**src/rtl/cpu_pkg.sv**
```systemverilog
// Shared definitions for the 16-bit CPU front end.
//   ADDR_W / INSTR_W : program-counter and instruction widths
//   RESET_PC         : program counter value after reset
//   fetch_state_t    : fetch sequencer states
//   pc_sel_t         : next-pc selection for pc_reg
package cpu_pkg;

  localparam int ADDR_W  = 16;
  localparam int INSTR_W = 16;
  localparam logic [ADDR_W-1:0] RESET_PC = 16'h0000;

  typedef enum logic [1:0] {
    FETCH,
    WAIT,
    HOLD,
    HALTED
  } fetch_state_t;

  typedef enum logic [1:0] {
    PC_HOLD,
    PC_INC,
    PC_BRANCH
  } pc_sel_t;

endpackage

```
**src/rtl/pc_reg.sv**
```systemverilog
// Program counter register with next-pc mux.
//   clk, rst      : clock and synchronous active-high reset (loads RESET_PC)
//   pc_sel        : PC_HOLD keeps the value, PC_INC adds one (wraps), PC_BRANCH loads branch_target
//   branch_target : redirect address
//   pc            : current program counter
module pc_reg
  import cpu_pkg::*;
#(
  parameter int                ADDR_W   = cpu_pkg::ADDR_W,
  parameter logic [ADDR_W-1:0] RESET_PC = cpu_pkg::RESET_PC
) (
  input  logic              clk,
  input  logic              rst,
  input  pc_sel_t           pc_sel,
  input  logic [ADDR_W-1:0] branch_target,
  output logic [ADDR_W-1:0] pc
);

  logic [ADDR_W-1:0] pc_reg_q;
  logic [ADDR_W-1:0] pc_next;

  always_comb begin
    pc_next = pc_reg_q;
    case (pc_sel)
      PC_INC:    pc_next = pc_reg_q + ADDR_W'(1);  // truncation gives the modulo wrap
      PC_BRANCH: pc_next = branch_target;
      default:   pc_next = pc_reg_q;
    endcase
  end

  always_ff @(posedge clk) begin
    if (rst) begin
      pc_reg_q <= RESET_PC;
    end else begin
      pc_reg_q <= pc_next;
    end
  end

  assign pc = pc_reg_q;

endmodule

```
**src/rtl/pc_fetch_unit.sv**
```systemverilog
// Instruction fetch sequencer.
//   clk, rst                  : clock, synchronous active-high reset
//   imem_req/imem_addr        : request to instruction memory, held until imem_ack
//   imem_ack/imem_rdata       : one-cycle response from instruction memory
//   instr/instr_pc/instr_valid: fetched word to decode, accepted on instr_ready
//   pc_branch/branch_target   : redirect from the ALU stage
//   halt/halted               : stop fetching (sampled in FETCH) / halted status
module pc_fetch_unit
  import cpu_pkg::*;
#(
  parameter int                ADDR_W   = cpu_pkg::ADDR_W,
  parameter int                INSTR_W  = cpu_pkg::INSTR_W,
  parameter logic [ADDR_W-1:0] RESET_PC = cpu_pkg::RESET_PC
) (
  input  logic               clk,
  input  logic               rst,
  output logic               imem_req,
  output logic [ADDR_W-1:0]  imem_addr,
  input  logic               imem_ack,
  input  logic [INSTR_W-1:0] imem_rdata,
  output logic [INSTR_W-1:0] instr,
  output logic [ADDR_W-1:0]  instr_pc,
  output logic               instr_valid,
  input  logic               instr_ready,
  input  logic               pc_branch,
  input  logic [ADDR_W-1:0]  branch_target,
  input  logic               halt,
  output logic               halted
);

  fetch_state_t       state_reg;
  logic               flush_reg;
  logic               req_reg;
  logic [ADDR_W-1:0]  addr_reg;
  logic [INSTR_W-1:0] instr_reg;
  logic [ADDR_W-1:0]  instr_pc_reg;
  logic               valid_reg;
  logic               halted_reg;

  logic [ADDR_W-1:0]  pc;
  pc_sel_t            pc_sel;
  logic               accept;

  // A branch in HOLD overrides a simultaneous handshake, so no increment then.
  assign accept = (state_reg == HOLD) && valid_reg && instr_ready;

  always_comb begin
    pc_sel = PC_HOLD;
    if (pc_branch) begin
      pc_sel = PC_BRANCH;
    end else if (accept) begin
      pc_sel = PC_INC;
    end
  end

  pc_reg #(
    .ADDR_W   (ADDR_W),
    .RESET_PC (RESET_PC)
  ) u_pc_reg (
    .clk           (clk),
    .rst           (rst),
    .pc_sel        (pc_sel),
    .branch_target (branch_target),
    .pc            (pc)
  );

  always_ff @(posedge clk) begin
    if (rst) begin
      state_reg    <= FETCH;
      flush_reg    <= 1'b0;
      req_reg      <= 1'b0;
      addr_reg     <= '0;
      instr_reg    <= '0;
      instr_pc_reg <= '0;
      valid_reg    <= 1'b0;
      halted_reg   <= 1'b0;
    end else begin
      case (state_reg)
        FETCH: begin
          if (halt) begin
            state_reg  <= HALTED;
            halted_reg <= 1'b1;
          end else if (!pc_branch) begin
            // A branch arriving here only moves the pc; the request goes out
            // next cycle from the new address so imem_addr never needs a flush.
            req_reg   <= 1'b1;
            addr_reg  <= pc;
            state_reg <= WAIT;
          end
        end
        WAIT: begin
          if (imem_ack) begin
            req_reg   <= 1'b0;
            flush_reg <= 1'b0;
            if (flush_reg || pc_branch) begin
              state_reg <= FETCH;
            end else begin
              instr_reg    <= imem_rdata;
              instr_pc_reg <= addr_reg;
              valid_reg    <= 1'b1;
              state_reg    <= HOLD;
            end
          end else if (pc_branch) begin
            // Request stays up with its original address; its data is dropped.
            flush_reg <= 1'b1;
          end
        end
        HOLD: begin
          if (pc_branch || instr_ready) begin
            valid_reg <= 1'b0;
            state_reg <= FETCH;
          end
        end
        HALTED: begin
          if (!halt) begin
            halted_reg <= 1'b0;
            state_reg  <= FETCH;
          end
        end
        default: state_reg <= FETCH;
      endcase
    end
  end

  assign imem_req    = req_reg;
  assign imem_addr   = addr_reg;
  assign instr       = instr_reg;
  assign instr_pc    = instr_pc_reg;
  assign instr_valid = valid_reg;
  assign halted      = halted_reg;

endmodule

```
**config.mk**
```make
export PLATFORM = ihp-sg13g2
export DESIGN_NAME = pc_fetch_unit
export DESIGN_NICKNAME = d
export VERILOG_FILES = /design/src/rtl/cpu_pkg.sv /design/src/rtl/pc_reg.sv /design/src/rtl/pc_fetch_unit.sv
export SDC_FILE = /design/constraint.sdc
export NUM_CORES = 1
export LEC_CHECK = 0
export ABC_AREA = 0
export BUFFER_PORTS_ARGS = -buffer_cell sg13g2_buf_2
export CORE_UTILIZATION = 58
export DETAILED_ROUTE_END_ITERATION = 6
export PLACE_DENSITY = 0.86
export SLEW_MARGIN = 10
export SYNTH_ARGS = -nofsm -noshare
export SYNTH_HDL_FRONTEND = slang
export SYNTH_HIERARCHICAL = 1
export SYNTH_SLANG_ARGS = --single-unit
```
**constraint.sdc**
```tcl
create_clock -name clk -period 3.3 [get_ports clk]
set_input_delay 0 -clock clk [delete_from_list [all_inputs] [get_ports clk]]
set_output_delay 0 -clock clk [all_outputs]
set_load 0.05 [all_outputs]
```
==> results of run 1 <==
cells in the mapped netlist (2+ instances only):
cell and instances:
inv_1 12, nor2_1 12, and2_1 3, nor4_2 2, nor2b_1 70, xnor2_1 6
buf_1 15, nand2_1 32, nand2_2 9, a21oi_1 26, xor2_1 2, mux2_1 43
nand4_1 4, nand2b_1 3, a21oi_2 9, buf_2 4, nor3_1 9, tiehi 2
nand3_1 5, buf_8 5, a221oi_1 4, o21ai_1 10, dfrbpq_1 70, nand3b_1 4
a22oi_1 4, nor4_1 5
metal layers:
metal / global-route usage (%) / share of wire [%] / vias to the layer above
Metal5: 0 / 0 / -
Metal4: 0.04561 / 2.2 / 0
Metal3: 12.92 / 42 / 48
Metal2: 24.26 / 56 / 1416
Metal1: - / - / 1717
timing repair:
item	CTS	global route
setup buffers	0	0
endpoints found under the hold margin	39	1
setup endpoints to repair	0	0
resized for setup	0	0
hold buffers	36	1
power groups by stage:
stage	Combinational, mW	Clock (mW)	Sequential, mW
floorplan	0.0926	0	1.23
global placement	0.146	0	1.21
detailed placement	0.151	0	1.21
CTS	0.178	0.619	1.20
global route	0.198	0.660	1.20
finish	0.182	0.607	1.20
kinds of logic after synthesis:
logic type	count (synthesis)	share of synthesized area [%]
DFF	70	50.71
other	2	0.2147
muxes	43	11.54
and+or+nand+nor	164	22.30
AOI/OAI and AO/OA	54	8.450
xor gates and xnor gates	8	1.717
buffers and inverters	37	5.071
worst max-delay path: stages (launching register included):
cell           delay (ns)
dfrbpq_1             0.24
nand3_1              0.11
nor3_1               0.37
inv_1                0.23
nand2_1              0.15
nand3_1              0.11
a21oi_1              0.08
dlygate4sd3_1        0.37
layout make-up:
| cell class | count | area (sq um) |
|---|---|---|
| Tie cell | 70 | 508.0 |
| Clock buffer | 17 | 391.9 |
| Sequential cell | 70 | 3429 |
| Multi-Input combinational cell | 269 | 2976 |
| Clock inverter | 10 | 54.43 |
| Timing Repair Buffer | 158 | 1642 |
| Inverter | 12 | 65.32 |
| Fill cell | 434 | 2313 |
how the worst max path moves through the flow:
stage | from | to | slack [ns] | depth (start not counted)
floorplan | instr_valid$_SDFFE_PP0P_ | u_pc_reg/pc[10]$_SDFFE_PP0P_ | 1.96 | 6
global placement | state_reg[1]$_SDFFE_PP0P_ | instr[5]$_SDFFE_PP0P_ | 1.85 | 5
detailed placement | state_reg[1]$_SDFFE_PP0P_ | u_pc_reg/pc[9]$_SDFFE_PP0P_ | 1.75 | 7
CTS | state_reg[1]$_SDFFE_PP0P_ | u_pc_reg/pc[0]$_SDFFE_PP0P_ | 1.54 | 7
global route | state_reg[1]$_SDFFE_PP0P_ | u_pc_reg/pc[0]$_SDFFE_PP0P_ | 1.41 | 7
finish | state_reg[1]$_SDFFE_PP0P_ | u_pc_reg/pc[0]$_SDFFE_PP0P_ | 1.54 | 7
layout by cell type, fill, tap and decap left out, types with 6 or more instances in the layout:
| cell | netlist | layout |
|---|---|---|
| nor3_1 | 9 | 9 |
| nand2_2 | 9 | 9 |
| buf_8 | 5 | 16 |
| a21oi_2 | 9 | 9 |
| o21ai_1 | 10 | 10 |
| dlygate4sd3_1 | 0 | 37 |
| nor2b_1 | 70 | 70 |
| tiehi | 2 | 70 |
| nor2_1 | 12 | 12 |
| buf_1 | 15 | 33 |
| nand2_1 | 32 | 32 |
| dfrbpq_1 | 70 | 70 |
| a21oi_1 | 26 | 26 |
| buf_2 | 4 | 88 |
| mux2_1 | 43 | 43 |
| inv_1 | 12 | 22 |
| xnor2_1 | 6 | 6 |
stage by stage:
stage | hold WS [ns] | instance area (sq um) | total power [mW] | instances
6_report | 0.02058 | 9067 | 1.990 | 606
5_1_grt | 0.02070 | 9067 | 2.061 | 606
4_1_cts | 0.001266 | 9050 | 1.998 | 605
3_5_place_dp | 0.1741 | 8016 | 1.363 | 542
3_3_place_gp | 0.1664 | 8016 | 1.358 | 542
2_1_floorplan | 0.1198 | 7256 | 1.322 | 446
==> results.py, run 1 <==
metrics = {
    "run_status": {
        "outcome": "complete, but fails checks",
        "violations": "max-fanout violations",
    },
    "sta": {
        "finalCritPeriodShare_pct": 53.47,
        "final.setup.tns_ns": 0,
        "relSlewSlack_pct": 82.17,
        "max_slew.worst_pin.slew_ns": 0.4470,
        "finalCriticalPeriod_ns": 1.764,
        "clock-skew-final_ns": 0.002232,
        "maxSlewViolCount": 0,
        "setup_violations": 0,
        "fmax_mhz": 566.8,
        "grt_setup_unrepaired": "no",
        "layout_setup_ws_ns": 1.536,
        "hold_viol": 0,
        "drv_fanout": 1,
    },
    "power_and_ir_drop": {
        "p_seq_share_pct": 60.4,
        "p_comb_share_pct": 9.1,
        "switchingPower_mw": 0.3453,
        "p_per_area_mw_per_mm2": 219.5,
        "clockPowerShare_pct": 30.5,
        "vdd_drop_max_v": 0.002203,
        "switching_share_pct": 17.35,
        "p_int_mw": 1.645,
        "power.leakage_nw": 213.5,
    },
    "logic_synthesis": {
        "synth_cell_types": 34,
        "synth_cells": 378,
        "ys_warn_count": 4,
        "ys_seq_area_share_pct": 50.71,
        "netlist_area_sq_mm": 0.006762,
        "synthFlopType": "dfrbpq_1",
        "synth_top_area_share_pct": 50.71,
        "syn_area_per_cell_sq_um": 17.89,
        "yosys.area.top_type": "dfrbpq_1",
        "ys_ff_latch": 70,
        "synthTopCellsByArea": "dfrbpq_1, mux2_1, nor2b_1",
    },
    "grt": {
        "grt.overflow.total": 0,
        "antenna_found_initial": 0,
        "grt_first_pass_wirelength_um": 20710,
        "grt_max_degree": 17,
        "grtUsageTotal_pct": 8.974,
        "grt_pass1_vias": 3294,
    },
    "finish": {
        "diodes": 0,
        "nets": 636,
        "final_util_pct": 79.67,
        "areaGrowthSynthToFinish_pct": 34.08,
        "drive_above_1_share_pct": 21.12,
    },
    "placed_design": {
        "port_buffers": 88,
        "gp_congestion": 0.4946,
        "dp_slack_ns": 1.750,
        "place_hpwl_um": 9705,
    },
    "detailed_routing": {
        "wl_metal2_um": 7250,
        "finalWirelength_um": 13000,
        "first_pass_iters": 4,
        "avgViaCountPerCell": 5.249,
        "route.metal4.wl_um": 286,
        "wire_per_inst_um": 21.45,
        "drc_errors": 0,
        "drtIter0Drc": 229,
        "vias": 3181,
        "dr_wl_metal3_um": 5461,
        "ant_nets": 0,
    },
    "min_path": {
        "hold_start": "imem_ack",
        "hp-class": "in2reg",
        "min_path_cells": 4,
        "hold_end": "instr_valid$_SDFFE_PP0P_",
    },
    "critical_path": {
        "cp.required_ns": 3.51,
        "r2r_slack_ns": 1.54,
        "r2r_cells": 7,
        "worstSetupStartpointType": "flop",
        "r2r_start": "state_reg[1]$_SDFFE_PP0P_",
        "worstPathArrival_ns": 1.98,
        "crit_type": "reg2reg",
        "r2r_end": "u_pc_reg/pc[0]$_SDFFE_PP0P_",
        "path_max_fanout": 6,
        "end_kind": "flop",
    },
    "die": {
        "dieArea_sq_mm": 0.02044,
        "taps": 0,
        "start_util_pct": 59.42,
        "die_w_um": 143.0,
        "die_h_um": 143.0,
        "core_sq_mm": 0.01138,
        "num_rows": 28,
        "num_io_pins": 89,
    },
    "job": {
        "max_cap_viol_count": 0,
    },
    "clock_tree": {
        "cts_sinks": 70,
        "cts_max_level": 4,
        "insertion_delay_ns": 0.33,
        "clk_path_buf_depth": 2,
        "ctsRootBufferMaster": "buf_4",
        "cts_tree": "built",
        "clk_pin_slew_ns": 0.03,
        "cts_buffers": 17,
    },
}
No activity file was read; power rests on OpenSTA's default activity.
==> run 2, diff against run 1 <==
--- a/config.mk
+++ b/config.mk
@@ -7,9 +7,9 @@
 export LEC_CHECK = 0
 export ABC_AREA = 0
 export BUFFER_PORTS_ARGS = -buffer_cell sg13g2_buf_2
-export CORE_UTILIZATION = 58
+export CORE_UTILIZATION = 50
 export DETAILED_ROUTE_END_ITERATION = 6
-export PLACE_DENSITY = 0.86
+export PLACE_DENSITY = 0.78
 export SLEW_MARGIN = 10
 export SYNTH_ARGS = -nofsm -noshare
 export SYNTH_HDL_FRONTEND = slang
==> constraint.sdc (replaced) <==
create_clock -name clk -period 1.4 [get_ports clk]
set_input_delay 0 -clock clk [delete_from_list [all_inputs] [get_ports clk]]
set_output_delay 0 -clock clk [all_outputs]
set_load 0.05 [all_outputs]
==> run 2 against run 1 <==
The flow still finishes with violations (max-fanout violations). Global-route usage shrank 1.1 points. Design area up 0.90%. Sequential power increased by 140%. Worst hold slack worse by 0.0096 ns. Sequential cell count is the same. Combinational power grew 140%. Die area up 12%. Setup slack got worse by 1.4 ns. Clock power up 140%. Critical path type unchanged. Largest power group unchanged.
==> results.py, run 2 (same netlist as run 1, synthesis figures left out) <==
metrics = {
    "run_status": {
        "outcome": "complete, but fails checks",
        "violations": "max-fanout violations",
    },
    "critical_path": {
        "critPathMostFrequentCell": "buf_2",
        "r2r_start": "state_reg[1]$_SDFFE_PP0P_",
        "r2r_end": "u_pc_reg/pc[13]$_SDFFE_PP0P_",
        "worstSetupStartpointType": "flop",
        "max_stage_delay_ns": 0.24,
        "worstPathArrival_ns": 1.47,
        "critical-path-top-delay-family": "buffers and inverters",
        "cp.required_ns": 1.61,
        "path_buf_inv": 3,
        "critPathLaunch": "state_reg[1]$_SDFFE_PP0P_",
        "r2r_cells": 7,
        "path_max_fanout": 8,
        "cp_slowest_cell": "dfrbpq_1",
        "end_kind": "flop",
        "r2r_slack_ns": 0.14,
        "crit_chain": "nand3_1 -> nor3_1 -> buf_2 -> buf_1 -> buf_2 -> o21ai_1 -> a21oi_1",
        "crit_type": "reg2reg",
    },
    "min_path": {
        "hp-class": "in2reg",
        "hold_end": "u_pc_reg/pc[14]$_SDFFE_PP0P_",
        "hold_start": "branch_target[14]",
        "min_path_cells": 4,
    },
    "power_and_ir_drop": {
        "total_power_mw": 4.702,
        "p_int_mw": 3.881,
        "p_comb_share_pct": 9.2,
        "vdd_drop_max_v": 0.005489,
        "clockPowerShare_pct": 30.6,
        "power.leakage_nw": 308.3,
        "p_seq_share_pct": 60.2,
        "switching_share_pct": 17.44,
        "p_per_area_mw_per_mm2": 514.0,
        "switchingPower_mw": 0.8202,
    },
    "sta": {
        "layout_setup_ws_ns": 0.1417,
        "hold_viol": 0,
        "fmax_mhz": 794.7,
        "drv_fanout": 1,
        "clock-skew-final_ns": 0.002932,
        "finalCritPeriodShare_pct": 89.88,
        "setup_violations": 0,
        "final.setup.tns_ns": 0,
        "relSlewSlack_pct": 89.30,
        "hold_ws_ns": 0.01095,
        "grt_setup_unrepaired": "no",
        "finalCriticalPeriod_ns": 1.258,
        "maxSlewViolCount": 0,
        "max_slew.worst_pin.slew_ns": 0.2684,
    },
    "die": {
        "num_io_pins": 89,
        "start_util_pct": 51.55,
        "taps": 0,
        "die_h_um": 151.3,
        "num_rows": 30,
        "core_sq_mm": 0.01312,
        "die_w_um": 151.3,
        "dieArea_sq_mm": 0.02289,
    },
    "finish": {
        "multiInputGateArea_sq_mm": 0.002976,
        "diodes": 0,
        "nets": 647,
        "areaGrowthSynthToFinish_pct": 35.28,
        "layout_common_cells": "buf_2, nor2b_1, dfrbpq_1, tiehi, mux2_1",
        "fillerInstances": 619,
        "stdcell_count": 617,
        "drive_above_1_share_pct": 21.72,
        "mostFrequentLayoutCell": "buf_2",
        "regArea_sq_mm": 0.003429,
    },
    "placed_design": {
        "gp_congestion": 0.5137,
        "place_hpwl_um": 9946,
        "dp_slack_ns": 0.1410,
        "port_buffers": 88,
        "placed_cells": 554,
    },
    "job": {
        "max_cap_viol_count": 0,
    },
    "clock_tree": {
        "cts_max_level": 4,
        "ctsRootBufferMaster": "buf_4",
        "cts_sinks": 70,
        "cts_buffers": 17,
        "clk_path_buf_depth": 2,
        "cts_tree": "built",
        "clk_pin_slew_ns": 0.03,
        "insertion_delay_ns": 0.33,
    },
    "detailed_routing": {
        "finalWirelength_um": 12910,
        "ant_nets": 0,
        "vias": 3180,
        "first_pass_iters": 4,
        "wire_per_inst_um": 20.93,
        "drtIter0Drc": 121,
        "drc_errors": 0,
        "avgViaCountPerCell": 5.154,
    },
    "grt": {
        "grt_first_pass_wirelength_um": 20940,
        "grt_max_degree": 17,
        "grtUsageTotal_pct": 7.884,
        "grt.overflow.total": 0,
        "antenna_found_initial": 0,
        "grt_pass1_vias": 3394,
    },
}
==> run 2: layer usage <==
layer,share of wire [%],vias up,wire length (um),GRT usage [%]
Metal3,41,51,5335,11.54
Metal2,57,1387,7322,21.20
Metal1,-,1742,-,-
Metal4,2.0,0,256,0
Metal5,0,-,0,0
==> run 2: timing repair <==
action,CTS,global route
hold buffers,36,0
endpoints found under the hold margin,38,0
setup buffers,0,0
setup endpoints to repair,0,4
resized for setup,0,1
==> run 2: worst max-delay path by stage <==
stage / to / slack, ns / cells past startpoint
2_1_floorplan: u_pc_reg/pc[10]$_SDFFE_PP0P_ / 0.06 / 6
4_1_cts: u_pc_reg/pc[13]$_SDFFE_PP0P_ / 0.14 / 7
3_3_place_gp: u_pc_reg/pc[11]$_SDFFE_PP0P_ / 0.19 / 7
6_report: u_pc_reg/pc[13]$_SDFFE_PP0P_ / 0.14 / 7
3_5_place_dp: u_pc_reg/pc[13]$_SDFFE_PP0P_ / 0.14 / 7
5_1_grt: u_pc_reg/pc[11]$_SDFFE_PP0P_ / 0.02 / 7
==> run 2: area by class of cell <==
type	instances	area share [%]
timing repair buffer	169	18.84
clock buffer	17	4.284
sequential	70	37.49
multi-input combinational	269	32.53
inverter	12	0.7140
tie	70	5.553
clock inverter	10	0.5950
==> run 2: per-stage QoR <==
stage | util, % | instance area, sq um
3_5_place_dp | 61.84 | 8112
3_3_place_gp | 61.84 | 8112
2_1_floorplan | - | 7256
4_1_cts | 69.72 | 9146
6_report | 69.74 | 9148
5_1_grt | 69.74 | 9148
==> run 2: worst register-to-register path: cells and delay by family (launching register included) <==
kind,cells,stage delay (ns)
buffers and inverters,3,0.49
AND/OR/NAND/NOR,2,0.25
flip-flops,1,0.24
AO/OA/AOI/OAI,2,0.15
==> run 2: power groups by stage <==
stage / sequential (mW) / combinational (mW) / clock (mW)
after floorplan: 2.90 / 0.218 / 0
after global placement: 2.85 / 0.356 / 0
after detailed placement: 2.86 / 0.364 / 0
after CTS: 2.83 / 0.429 / 1.48
after global routing: 2.84 / 0.472 / 1.57
final: 2.83 / 0.432 / 1.44
